### src/rtl/johnson_seq_monitor.sv
// Decodes samples from a 4-bit Johnson counter, tracks lock on the legal code sequence,
// flags out-of-sequence codes, and counts completed revolutions and errors.
module johnson_seq_monitor (
    input  logic       Clk,
    input  logic       Clr,
    input  logic       En,
    input  logic [3:0] Q,
    output logic [2:0] Idx,
    output logic [7:0] OneHot,
    output logic       Valid,
    output logic       Illegal,
    output logic       SeqErr,
    output logic       Locked,
    output logic [7:0] Rev,
    output logic [3:0] ErrCnt
);
    typedef enum logic [1:0] {ST_IDLE, ST_TRACK, ST_LOCKED} state_t;

    state_t     r_state;
    logic [3:0] r_prev;
    logic [1:0] r_good;
    logic [2:0] r_idx;
    logic [7:0] r_onehot;
    logic       r_valid;
    logic       r_illegal;
    logic       r_seq_err;
    logic       r_locked;
    logic [7:0] r_rev;
    logic [3:0] r_err_cnt;

    logic       w_legal;
    logic [2:0] w_idx;
    logic [3:0] w_succ;
    logic       w_is_succ;
    logic       w_is_stall;

    always_comb begin
        w_legal = 1'b1;
        w_idx   = 3'd0;
        case (Q)
            4'b0000: w_idx = 3'd0;
            4'b1000: w_idx = 3'd1;
            4'b1100: w_idx = 3'd2;
            4'b1110: w_idx = 3'd3;
            4'b1111: w_idx = 3'd4;
            4'b0111: w_idx = 3'd5;
            4'b0011: w_idx = 3'd6;
            4'b0001: w_idx = 3'd7;
            default: w_legal = 1'b0;
        endcase
    end

    assign w_succ     = {~r_prev[0], r_prev[3:1]};
    assign w_is_succ  = (Q == w_succ);
    assign w_is_stall = (Q == r_prev);

    always_ff @(posedge Clk) begin
        if (Clr) begin
            r_state   <= ST_IDLE;
            r_prev    <= 4'b0000;
            r_good    <= 2'd0;
            r_idx     <= 3'd0;
            r_onehot  <= 8'd0;
            r_valid   <= 1'b0;
            r_illegal <= 1'b0;
            r_seq_err <= 1'b0;
            r_locked  <= 1'b0;
            r_rev     <= 8'd0;
            r_err_cnt <= 4'd0;
        end else begin
            r_seq_err <= 1'b0;
            if (En) begin
                r_prev    <= Q;
                r_valid   <= w_legal;
                r_illegal <= ~w_legal;
                r_idx     <= w_legal ? w_idx : 3'd0;
                r_onehot  <= w_legal ? (8'd1 << w_idx) : 8'd0;
                case (r_state)
                    ST_IDLE: begin
                        if (w_legal) begin
                            r_state <= ST_TRACK;
                            r_good  <= 2'd0;
                        end
                    end
                    ST_TRACK: begin
                        if (!w_legal) begin
                            r_state <= ST_IDLE;
                            r_good  <= 2'd0;
                        end else if (w_is_succ) begin
                            if (r_good == 2'd1) begin
                                r_state  <= ST_LOCKED;
                                r_locked <= 1'b1;
                                r_good   <= 2'd0;
                            end else begin
                                r_good <= r_good + 2'd1;
                            end
                        end else if (!w_is_stall) begin
                            r_good <= 2'd0;
                        end
                    end
                    ST_LOCKED: begin
                        if (w_is_succ || w_is_stall) begin
                            // 0001 -> 0000 closes one full turn of the counter
                            if (w_is_succ && r_prev == 4'b0001)
                                r_rev <= r_rev + 8'd1;
                        end else begin
                            r_seq_err <= 1'b1;
                            r_locked  <= 1'b0;
                            r_good    <= 2'd0;
                            r_state   <= w_legal ? ST_TRACK : ST_IDLE;
                            if (r_err_cnt != 4'd15)
                                r_err_cnt <= r_err_cnt + 4'd1;
                        end
                    end
                    default: begin
                        r_state  <= ST_IDLE;
                        r_locked <= 1'b0;
                        r_good   <= 2'd0;
                    end
                endcase
            end
        end
    end

    assign Idx     = r_idx;
    assign OneHot  = r_onehot;
    assign Valid   = r_valid;
    assign Illegal = r_illegal;
    assign SeqErr  = r_seq_err;
    assign Locked  = r_locked;
    assign Rev     = r_rev;
    assign ErrCnt  = r_err_cnt;
endmodule

### config.mk
export PLATFORM = asap7
export DESIGN_NAME = johnson_seq_monitor
export DESIGN_NICKNAME = d
export VERILOG_FILES = /design/src/rtl/johnson_seq_monitor.sv
export SDC_FILE = /design/constraint.sdc
export NUM_CORES = 1
export LEC_CHECK = 0
export BUFFER_PORTS_ARGS = -buffer_cell BUFx2_ASAP7_75t_R
export CAP_MARGIN = 20
export CORE_ASPECT_RATIO = 0.75
export CORE_MARGIN = 2.5
export CORE_UTILIZATION = 35
export CORNER = TC
export DETAILED_ROUTE_END_ITERATION = 16
export GPL_ROUTABILITY_DRIVEN = 0
export SETUP_SLACK_MARGIN = 15.0
export SYNTH_ARGS = -nofsm -noshare
export SYNTH_HDL_FRONTEND = slang
export SYNTH_SLANG_ARGS = --single-unit
### constraint.sdc
# times in ps, capacitances in fF
create_clock -name Clk -period 300 [get_ports Clk]
set_input_delay 45 -clock Clk [delete_from_list [all_inputs] [get_ports Clk]]
set_output_delay 45 -clock Clk [all_outputs]
set_load 2 [all_outputs]
# Yosys cells after proc, flatten, opt, wreduce, memory -nomap -nowiden
# Index checks and enable logic that the tools add are counted.
# totals
regBits	35
in_bits	7
output_inout_bits	27
word_cells	78
# op_classes
shifts	1
n_mux	24
bitwise	6
add_sub_neg	3
n_reduce_logical	11
n_eq_ne	22
# op_table
cell	count
2-to-1 mux 2 bit	11
case mux 3 bit (7 select lines)	1
== test 4 bit (second input constant)	4
case mux 2 bit (3 select lines)	2
AND reduction 4 bit	3
inequality test 2 bit (second input constant)	5
adder 8 x 1 -> 8 bit (second input constant)	1
== test 4 x 1 -> 1 bit (second input constant)	2
== test 4 bit	2
2-to-1 mux 8 bit	1
inequality test 4 bit (second input constant)	2
OR reduction 8 bit	1
<< shifter 1 x 3 -> 8 bit (first input constant)	1
2-to-1 mux 1 bit	7
inequality test 3 bit (second input constant)	2
inverter 1 bit	6
AND reduction 6 bit	1
AND reduction 5 bit	1
adder 4 x 1 -> 4 bit (second input constant)	1
== test 2 x 1 -> 1 bit (second input constant)	2
== test 4 x 2 -> 1 bit (second input constant)	1
== test 4 x 3 -> 1 bit (second input constant)	1
zero test 4 bit	1
2-to-1 mux 3 bit	1
7 further kinds	7

# Longest topological paths before layout
# Gate-level depths: netlist of the first run.
# logic_depth
word_depth	6
mapped_depth	7
mapped_depth_nobuf	5

# Worst setup path after synthesis of the first run
# OpenSTA, ideal clock, no wires.
# synth_timing
path_type	register -> register
startpoint	register r_prev[3]
endpoint	register r_rev[7], in the netlist Rev[7]
required_time_ps	282.7
arrival_ps	264.5
path_buffers	1
synth_period_minus_slack_ps	281.8
path_slack_ps	18.2
stages_incl_launch_ff	7
setup_ps	17.3
cell_sequence	DFFHQNx1 > XOR2x2 > AND4x1 > BUFx6f > AND5x2 > AND5x1 > AO21x2
# synth_via
elab_chain_len	3
elab_cells_between_ends	6
cone_classes	eq/ne (3); reduce/logical (3)
# synth_rtl
item	line	source
from (decl)	20	logic [3:0] r_prev;
from (signal assigned)	60	r_prev <= 4'b0000;
from (signal assigned)	73	r_prev <= Q;
== test 4 bit (tied with other cells)	54	assign w_is_succ = (Q == w_succ);
logical OR 1 bit or logical AND 1 bit (tied branches)	102, 104	
AND reduction 4 bit (no source line) *	n/a	
to (signal assigned)	105	r_rev <= r_rev + 8'd1;
to (decl)	28	logic [7:0] r_rev;
# Every way passes the cells marked *; elsewhere a longest branch is shown, timed or not.
# A chain may end at the register's enable or synchronous reset.

# Final worst setup path of the first run
# layout_timing
startpoint	register r_prev[1]
endpoint	register r_rev[2], in the netlist Rev[2]
# The elaborated chain is that of the path after synthesis.

==> results.md, run 1 <==
| Result | This run |
| --- | --- |
| Post-CTS clock slew at the launch and capture registers of the worst setup and hold paths | 37 ps |
| Maximum number of pins on one net before global-route repair | 24 |
| Maximum frequency from static timing analysis | 3.595 GHz |
| Total power per unit cell area | 8694 mW/mm^2 |
| Share of layout cells above drive strength 1 | 40.29% |
| Detailed Place HPWL | 455.8 um |
| Die H | 12.96 um |
| Number of primary I/O pins | 34 |
| Starting density of the core | 37.18% |
| Number of buffers on the longest clock path | 2 |
| Syn. warnings | 1 |
| Remaining antenna violation count after routing | 0 |
| Critical path type | reg -> reg |
| Routed vias | 2042 |
| Wirelength per Cell | 1.731 um |
| Proportion of power drawn by combinational gates | 15.5% |
| Number of hold violations in the final report | 0 |
| Final sum of negative setup slack | 0 ps |
| Sequential cell fraction of total power | 47.5% |
| Floorplan die area | 202.5 um^2 |
| Share of the cycle needed by the critical path after routing | 92.72% |
| Die Wd | 15.62 um |
| Max-cap violations | 0 |
| Post-synth net total | 243 |
| Clock tree from TritonCTS | done |
| Std-Cell Core Area | 79.61 um^2 |
| Async set-or-reset flop fraction in the synthesized netlist | 0% |
| Gr ovfl total | 0 |
| Switch share | 25.55% |
| Root buffer cell | BUFx2_ASAP7_75t_R |
| Arrival @ worst endpoint | 322 ps |
| Count of nets after finishing | 284 |
| Later-pin clock latency in the skew report | 53 ps |
| Wire length on M4 | 63 um |
| Number of different library cells in the post-synthesis netlist | 35 |
| Status | completed |
| Vias in the first global route | 1906 |
| Share of the synthesized netlist area taken by xor and xnor gates | 9.015% |
| Largest fanout of any net on the critical path | 5 |
| Proportion of synthesized chip area in sequential cells | 34.48% |
| Final clock skew | 5.338 ps |
| Portion of synthesized cell area occupied by the leading cell type | 34.48% |
| H-tree levels | 2 |
| TritonRoute pass-1 iters | 2 |
| Static leakage | 0.03198 uW |
| Relative max-transition margin | 68.08% |
| Count of hold-fix buffers inserted at cts | 0 |
| Area growth from synthesis to layout | 17.24% |
| Post-synthesis adder-cell area fraction | 0% |
| Longest individual stage delay on the worst path | 77 ps |
| Most area-hungry cell type in the Yosys netlist | DFFHQNx1_ASAP7_75t_R |
| Unrepaired setup endpoints after global routing | yes |
| Avg Inst Size Synth | 0.1254 um^2 |
| Iteration-0 DRC count of the detailed router | 44 |
| Kind of capture point of the worst setup path | flip-flop |
| Synthesized netlist cell count | 236 |
| Pins Over Slew Limit | 0 |
| Post-DR vias/cell | 6.114 |
| Wirelength, routed | 578 um |
| Resized cells post-CTS | 0 |
| Most instantiated flip-flop cell in the synthesis netlist | DFFHQNx1_ASAP7_75t_R |
| Worst-Margin Slew | 102.1 ps |
| Antenna diodes | 0 |
| Slowest stage cell, crit path | DFFHQNx1_ASAP7_75t_R |
| Count of buffers inserted at the top-level ports | 33 |
| Cts bufs inserted | 5 |
| Synthesized-area fraction occupied by ao, oa, aoi and oai cells | 17.04% |
| Required time at the worst-slack endpoint | 344 ps |
| Post-synthesis instance area | 29.60 um^2 |
| Number of fill cells in the layout | 432 |
| Final critical delay including setup and external delays | 278.2 ps |
| Internal power summed over all cells | 224.6 uW |
| Startpoint type of the worst setup path | flip-flop |
| Setup violations, final | 0 |
| Detail Route M3 WL | 229 um |
| Commonest cells in the netlist | 41 x INVx1_ASAP7_75t_R, 35 x DFFHQNx1_ASAP7_75t_R, 14 x NAND2x1_ASAP7_75t_R |
| Site Rows | 28 |
| Cell types occupying the most area after synthesis | DFFHQNx1_ASAP7_75t_R 34%, INVx1_ASAP7_75t_R 6.1%, OA21x2_ASAP7_75t_R 4.5%, NAND2x1_ASAP7_75t_R 4.1%, AND2x2_ASAP7_75t_R 3.8% |
| Overall power after layout | 301.7 uW |
| DRT M2 WL | 270 um |
| Class of the most critical hold timing path | in -> reg |
| Total global-route track usage | 3.503% |
| Most common cell in the netlist | INVx1_ASAP7_75t_R |
| Peak supply drop | 0.003009 V |
| Synthesized-area fraction occupied by and/or/nand/nor cells | 28.47% |
| Number of remaining DRC errors | 0 |
| Cells along the critical path | BUFx3 -> INVx1 -> OR4x1 -> OR5x1 -> XNOR2x2 -> AND2x4 |
| Switching power total | 77.08 uW |
| Post-CTS setup repair buffer count | 0 |
| Number of flip-flops and latches in the synthesized netlist | 35 |
| First-pass GRT wire length | 933 um |
| Clock group share of total power | 37.0% |
| Clock Sinks | 35 |
| Largest family of logic cells by synthesized area | simple AND/OR/NAND/NOR gates |
## kinds of logic after synthesis
logic type                after synthesis
DFF                                    35
buffers and inverters                  56
AOI/OAI and AO/OA                      42
and+or+nand+nor                        87
xor gates and xnor gates               16
## sequential cells by signal (all words and copies together) (netlist names)
register and flops:
Illegal 1, ErrCnt 4, Locked 1, SeqErr 1, OneHot 8, r_prev 4
Valid 1, r_good 2, Idx 3, r_state 2, Rev 8
## metal layers
layer / up-vias / track usage (%) / part of all wire (%)
M2: 1079 / 8.515 / 47
M1: 858 / - / -
M5: 0 / 0.7028 / 2.4
M7: - / 0 / 0
M6: 0 / 0 / 0
M4: 19 / 2.171 / 11
M3: 86 / 5.763 / 40
## metrics by stage
stage | hold WS [ps] | instance area (um^2) | setup WS [ps] | std cells | utilization, %
3_5_place_dp | 58.31 | 33.64 | 10.45 | 326 | 42.25
6_report | 21.98 | 34.70 | 21.85 | 334 | 43.59
2_1_floorplan | 55.19 | 29.60 | 18.18 | 236 | -
4_1_cts | 20.28 | 34.67 | 15.73 | 334 | 43.55
5_1_grt | 18.51 | 34.70 | 15.29 | 334 | 43.59
3_3_place_gp | 58.13 | 33.64 | 13.23 | 326 | 42.25
## layout by cell type (no fill, tap or decap), types with 5 or more instances in the layout
cell type              n
AND2x2_ASAP7_75t_R    13
AND3x1_ASAP7_75t_R    10
AO21x1_ASAP7_75t_R     6
BUFx2_ASAP7_75t_R     38
BUFx3_ASAP7_75t_R     15
DFFHQNx1_ASAP7_75t_R  35
INVx1_ASAP7_75t_R     41
NAND2x1_ASAP7_75t_R   14
NOR2x1_ASAP7_75t_R    12
OA211x2_ASAP7_75t_R    7
OA21x2_ASAP7_75t_R    13
OR3x1_ASAP7_75t_R      8
OR4x1_ASAP7_75t_R      7
OR5x1_ASAP7_75t_R      6
XOR2x2_ASAP7_75t_R     5
## worst max-delay path: cells and delay by family, from the launching register on
kind / cells / cell delay [ps]
buffers and inverters: 2 / 37
DFF: 1 / 77
xor gates and xnor gates: 1 / 37
and+or+nand+nor: 3 / 119
## final timing paths
path,slack [ps],start,cells after the start,endpoint
worst min register to register,57,ErrCnt[3]$_SDFFE_PP0P_,1,ErrCnt[3]$_SDFFE_PP0P_
worst max-delay path,22,r_prev[1]$_SDFFE_PP0P_,6,Rev[2]$_SDFFE_PP0P_
worst max register to register,22,r_prev[1]$_SDFFE_PP0P_,6,Rev[2]$_SDFFE_PP0P_
worst min-delay path,22,Q[0],2,r_prev[0]$_SDFFE_PP0P_
## power by group through the flow
stage	Clock, uW	Combinational (uW)	Sequential (uW)
after floorplan	0	38.6	150
after global placement	0	46.7	150
after CTS	114	47.0	143
final	112	46.6	143
after detailed placement	0	46.9	150
after global routing	117	49.2	144
## layout make-up
class	count	area [um^2]	area share, %
clock buffers	8	1.035	2.983
repair buffers	49	3.864	11.13
multi-input cells	145	16.17	46.60
well taps	56	1.633	4.706
inverters	41	1.793	5.168
flip-flops and latches	35	10.21	29.41
(Power assumes the default switching activity.)
==> run 2, diff against run 1 <==
Settings changed: PLACE_DENSITY_LB_ADDON from default to 0.3.
==> results.md, run 2 (synthesis gave the netlist of run 1 again) <==
| Result | This run |
| --- | --- |
| Floorplan die area | 202.5 um^2 |
| Die Wd | 15.62 um |
| Maximum number of pins on one net before global-route repair | 24 |
| Maximum frequency from static timing analysis | 3.582 GHz |
| Std-Cell Core Area | 79.61 um^2 |
| Top library cells by usage in the layout, fill and taps aside | 41 x INVx1_ASAP7_75t_R, 38 x BUFx2_ASAP7_75t_R, 35 x DFFHQNx1_ASAP7_75t_R |
| Site Rows | 28 |
| TritonRoute pass-1 iters | 3 |
| Number of hold violations in the final report | 0 |
| Count of buffers inserted at the top-level ports | 33 |
| Switching power total | 76.53 uW |
| Post-DR vias/cell | 6.015 |
| Detail Route M3 WL | 230 um |
| Routed vias | 2021 |
| Cell count of the worst hold path | 2 |
| Later-pin clock latency in the skew report | 54 ps |
| WHS | 25.56 ps |
| Internal power summed over all cells | 201.2 uW |
| Remaining antenna violation count after routing | 0 |
| Post-route insts no fill | 336 |
| Number of buffers on the longest clock path | 2 |
| Setup violations, final | 0 |
| Class of the most critical hold timing path | in -> reg |
| First-pass GRT wire length | 947 um |
| Vias in the first global route | 1928 |
| Count of hold-fix buffers inserted at cts | 0 |
| Post-CTS clock slew at the launch and capture registers of the worst setup and hold paths | 33 ps |
| Gr ovfl total | 0 |
| Switch share | 27.55% |
| Launch instance of the worst register-to-register path | r_prev[0]$_SDFFE_PP0P_ |
| Number of remaining DRC errors | 0 |
| Number of fill cells in the layout | 403 |
| Most common library cell in the layout ignoring fill and taps | INVx1_ASAP7_75t_R |
| Root buffer cell | BUFx2_ASAP7_75t_R |
| Final sum of negative setup slack | 0 ps |
| Iteration-0 DRC count of the detailed router | 56 |
| Peak supply drop | 0.002519 V |
| Area taken by multi-input logic gates | 16.17 um^2 |
| Startpoint type of the worst setup path | flip-flop |
| Overall power after layout | 277.7 uW |
| Wirelength, routed | 578 um |
| Number of cells on the worst reg-to-reg path | 6 |
| Total global-route track usage | 3.540% |
| Share of layout cells above drive strength 1 | 40.71% |
| Clock tree from TritonCTS | done |
| Final critical delay including setup and external delays | 279.1 ps |
| Critical path type | reg -> reg |
| Max-cap violations | 0 |
| Wirelength per Cell | 1.720 um |
| Antenna diodes | 0 |
| Worst-Margin Slew | 92.69 ps |
| Relative max-transition margin | 71.04% |
| Die H | 12.96 um |
| Starting density of the core | 37.18% |
| Wire length on M4 | 53 um |
| Worst Min Path Start | Q[0] |
| Detailed Place HPWL | 451.9 um |
| Cts bufs inserted | 5 |
| Total power per unit cell area | 8028 mW/mm^2 |
| Sink of the worst hold path | r_prev[0]$_SDFFE_PP0P_ |
| Sequential cell fraction of total power | 51.5% |
| Status | completed |
| Static leakage | 0.03184 uW |
| Placed cell count | 326 |
| R2R setup slack | 21 ps |
| Final clock skew | 5.610 ps |
| Endpoint of the worst-slack reg-to-reg timing path | r_good[0]$_SDFFE_PP0P_ |
| Pins Over Slew Limit | 0 |
| Largest fanout of any net on the critical path | 6 |
| Count of nets after finishing | 286 |
| Share of the cycle needed by the critical path after routing | 93.05% |
| DRT M2 WL | 270 um |
| H-tree levels | 2 |
| Area growth from synthesis to layout | 16.90% |
| Arrival @ worst endpoint | 320 ps |
| Kind of capture point of the worst setup path | flip-flop |
| Required time at the worst-slack endpoint | 341 ps |
| Unrepaired setup endpoints after global routing | yes |
| Area taken by flip-flops and latches | 10.21 um^2 |
| Proportion of power drawn by combinational gates | 17.1% |
| Clock Sinks | 35 |
| Number of primary I/O pins | 34 |
| Clock group share of total power | 31.4% |
## run 2: cell count changes in the layout (fill, tap and decap cells not counted), sizes merged
cell	before	now
BUF	57	58
INV	41	42
## run 2: timing repair
item / 4_1_cts / 5_1_grt
setup endpoints to repair: 1 / 5
setup buffers: 0 / 2
pin swaps: 0 / 5
gates resized for setup: 1 / 1
## run 2: cell type report
class	instances	area share [%]
Clock buffer	7	1.981
Clock inverter	1	0.2107
Inverter	41	5.183
Multi-Input combinational cell	145	46.73
Sequential cell	35	29.50
Tap cell	56	4.720
Timing Repair Buffer	51	11.67
## run 2: per-stage QoR
stage	instance area (um^2)	setup slack (ps)	util, %
after CTS	34.41	18.87	43.22
after floorplan	29.60	18.18	-
final	34.60	20.86	43.46
after global placement	33.64	16.69	42.25
after global routing	34.60	14.59	43.46
after detailed placement	33.64	16.10	42.25
## run 2: power by group through the flow
stage	Combinational, uW	Clock, uW	Sequential (uW)
CTS	47.1	89.2	143
global route	50.1	93.6	143
global placement	46.7	0	150
detailed placement	46.9	0	150
finish	47.4	87.3	143
floorplan	38.6	0	150
## run 2: layer usage
layer	vias to the layer above	track usage, %	part of all wire, %
M4	21	1.940	9.2
M7	-	0	0
M6	0	0	0
M1	863	-	-
M3	71	5.778	40
M5	0	0.8835	4.0
M2	1066	8.741	47
## run 2: critical path, stage by stage, from the launching register on
cell	delay [ps]
DFFHQNx1_ASAP7_75t_R	75
BUFx3_ASAP7_75t_R	32
XOR2x2_ASAP7_75t_R	32
AND4x2_ASAP7_75t_R	44
OA21x2_ASAP7_75t_R	35
OA31x2_ASAP7_75t_R	28
OA21x2_ASAP7_75t_R	20
## run 2: how the worst max path moves through the flow
stage / startpoint / to / slack, ps / depth (start not counted)
finish: r_prev[0]$_SDFFE_PP0P_ / r_good[0]$_SDFFE_PP0P_ / 21 / 6
global route: r_prev[3]$_SDFFE_PP0P_ / Rev[2]$_SDFFE_PP0P_ / 15 / 6
CTS: r_prev[0]$_SDFFE_PP0P_ / r_state[1]$_SDFFE_PP0P_ / 19 / 6
detailed placement: r_prev[1]$_SDFFE_PP0P_ / r_good[0]$_SDFFE_PP0P_ / 16 / 6
global placement: r_prev[1]$_SDFFE_PP0P_ / r_good[0]$_SDFFE_PP0P_ / 17 / 6
floorplan: r_prev[3]$_SDFFE_PP0P_ / Rev[7]$_SDFFE_PP0P_ / 18 / 6
==> run 3, diff against run 2 <==
Settings changed: CORE_UTILIZATION 35 to 50.
==> results.md, run 3 (synthesis gave the netlist of run 1 again) <==
| Result | This run |
| --- | --- |
| Status | completed |
| Launch instance of the worst register-to-register path | r_prev[2]$_SDFFE_PP0P_ |
| Number of fill cells in the layout | 304 |
| Fin area | 34.51 um^2 |
| R2R setup slack | 19 ps |
| H-tree levels | 2 |
| Root buffer cell | BUFx2_ASAP7_75t_R |
| Number of remaining DRC errors | 0 |
| Startpoint type of the worst setup path | flip-flop |
| Unrepaired setup endpoints after global routing | yes |
| Setup violations, final | 0 |
| Clock tree from TritonCTS | done |
| Sink of the worst hold path | r_state[0]$_SDFFE_PP0P_ |
| Number of hold violations in the final report | 0 |
| Later-pin clock latency in the skew report | 54 ps |
| Post-CTS clock slew at the launch and capture registers of the worst setup and hold paths | 36 ps |
| Count of hold-fix buffers inserted at cts | 0 |
| Wirelength, routed | 547 um |
| Kind of capture point of the worst setup path | flip-flop |
| Share of layout cells above drive strength 1 | 40.93% |
| Count of buffers inserted at the top-level ports | 33 |
| Number of cells on the worst reg-to-reg path | 6 |
| Worst-Margin Slew | 104.3 ps |
| Final clock skew | 5.689 ps |
| Detailed Place HPWL | 427 um |
| Number of buffers on the longest clock path | 2 |
| Maximum frequency from static timing analysis | 3.553 GHz |
| Antenna diodes | 0 |
| Placed cell count | 316 |
| Number of primary I/O pins | 34 |
| Cts bufs inserted | 5 |
| Placed Instance Area | 33.46 um^2 |
| Required time at the worst-slack endpoint | 341 ps |
| Final critical delay including setup and external delays | 281.5 ps |
| First-pass GRT wire length | 889 um |
| Floorplan die area | 161.9 um^2 |
| Worst Min Path Start | Clr |
| Total global-route track usage | 4.155% |
| Most common library cell in the layout ignoring fill and taps | INVx1_ASAP7_75t_R |
| Vias in the first global route | 1879 |
| Layout Utilization | 63.14% |
| Wirelength per Cell | 1.673 um |
| Iteration-0 DRC count of the detailed router | 72 |
| Share of the cycle needed by the critical path after routing | 93.83% |
| Count of nets after finishing | 287 |
| Std-Cell Core Area | 54.66 um^2 |
| Total power per unit cell area | 8047 mW/mm^2 |
| Starting density of the core | 54.15% |
| Post-route insts no fill | 327 |
| Clock Sinks | 35 |
| Remaining antenna violation count after routing | 0 |
| Cell count of the worst hold path | 3 |
| Site Rows | 23 |
| Largest fanout of any net on the critical path | 6 |
| Peak supply drop | 0.003437 V |
| Max-cap violations | 0 |
| Relative max-transition margin | 67.39% |
| Routed vias | 2064 |
| Die H | 11.66 um |
| Static leakage | 0.03220 uW |
| Pins Over Slew Limit | 0 |
| Arrival @ worst endpoint | 322 ps |
| TritonRoute pass-1 iters | 4 |
| Class of the most critical hold timing path | in -> reg |
| Area growth from synthesis to layout | 16.60% |
| Post-DR vias/cell | 6.312 |
| Gr ovfl total | 0 |
| Top library cells by usage in the layout, fill and taps aside | 41 x INVx1_ASAP7_75t_R, 38 x BUFx2_ASAP7_75t_R, 35 x DFFHQNx1_ASAP7_75t_R |
| Area taken by multi-input logic gates | 16.17 um^2 |
| Endpoint of the worst-slack reg-to-reg timing path | r_good[0]$_SDFFE_PP0P_ |
| Die Wd | 13.88 um |
| Maximum number of pins on one net before global-route repair | 24 |
| Area taken by flip-flops and latches | 10.21 um^2 |
| Start point of the critical path | r_prev[2]$_SDFFE_PP0P_ |
| Final sum of negative setup slack | 0 ps |
| Critical path type | reg -> reg |
==> run 3: cell types whose count changed in the layout (fill, tap and decap cells not counted), sizes merged <==
cell	delta
BUF	+1
==> run 3: report_power, final <==
| part | switching, uW | total (uW) | internal (uW) |
|---|---|---|---|
| Combinational | 24.8 | 48.1 | 23.3 |
| Sequential | 2.71 | 143 | 141 |
| Clock | 48.1 | 86.3 | 38.3 |
==> run 3: worst max-delay path by stage <==
stage | endpoint | cells after the start
detailed placement | Rev[2]$_SDFFE_PP0P_ | 6
global route | Rev[2]$_SDFFE_PP0P_ | 6
finish | r_good[0]$_SDFFE_PP0P_ | 6
global placement | Rev[2]$_SDFFE_PP0P_ | 6
floorplan | Rev[7]$_SDFFE_PP0P_ | 6
CTS | Rev[4]$_SDFFE_PP0P_ | 6
==> run 3: timing repair <==
| item | 4_1_cts | 5_1_grt |
|---|---|---|
| pin swaps | 0 | 4 |
| setup endpoints to repair | 3 | 6 |
| resized for setup | 1 | 1 |
| setup buffers | 1 | 2 |
==> run 3: worst max-delay path, stage by stage, from the launching register on <==
cell and delay (ps):
DFFHQNx1_ASAP7_75t_R 74, BUFx3_ASAP7_75t_R 33, XOR2x2_ASAP7_75t_R 34, AND4x2_ASAP7_75t_R 41, OA21x2_ASAP7_75t_R 35, OA31x2_ASAP7_75t_R 30
OA21x2_ASAP7_75t_R 21
==> run 3: final cells by class <==
type,instances,area share [%]
clock buffers,7,1.986
flip-flops and latches,35,29.57
well taps,46,3.887
multi-input cells,145,46.85
repair buffers,52,12.29
clock inverters,1,0.2112
inverters,41,5.196
==> run 3: per-layer routing <==
metal	share of wire [%]	routed length, um	track usage, %	vias up
M7	0	0	0	-
M6	0	0	0	0
M5	3.8	21	1.325	0
M4	9.5	52	2.157	24
M3	42	231	6.931	93
M2	44	242	9.960	1085
M1	-	-	-	862
==> run 3: through the flow <==
step | total power, uW | hold slack (ps) | setup WS (ps)
floorplan | 188.1 | 55.19 | 18.18
global placement | 196.4 | 56.67 | 15.19
detailed placement | 196.6 | 57.67 | 9.578
CTS | 278.9 | 29.73 | 15.71
global route | 286.2 | 29.72 | 13.92
finish | 277.7 | 30.88 | 18.52
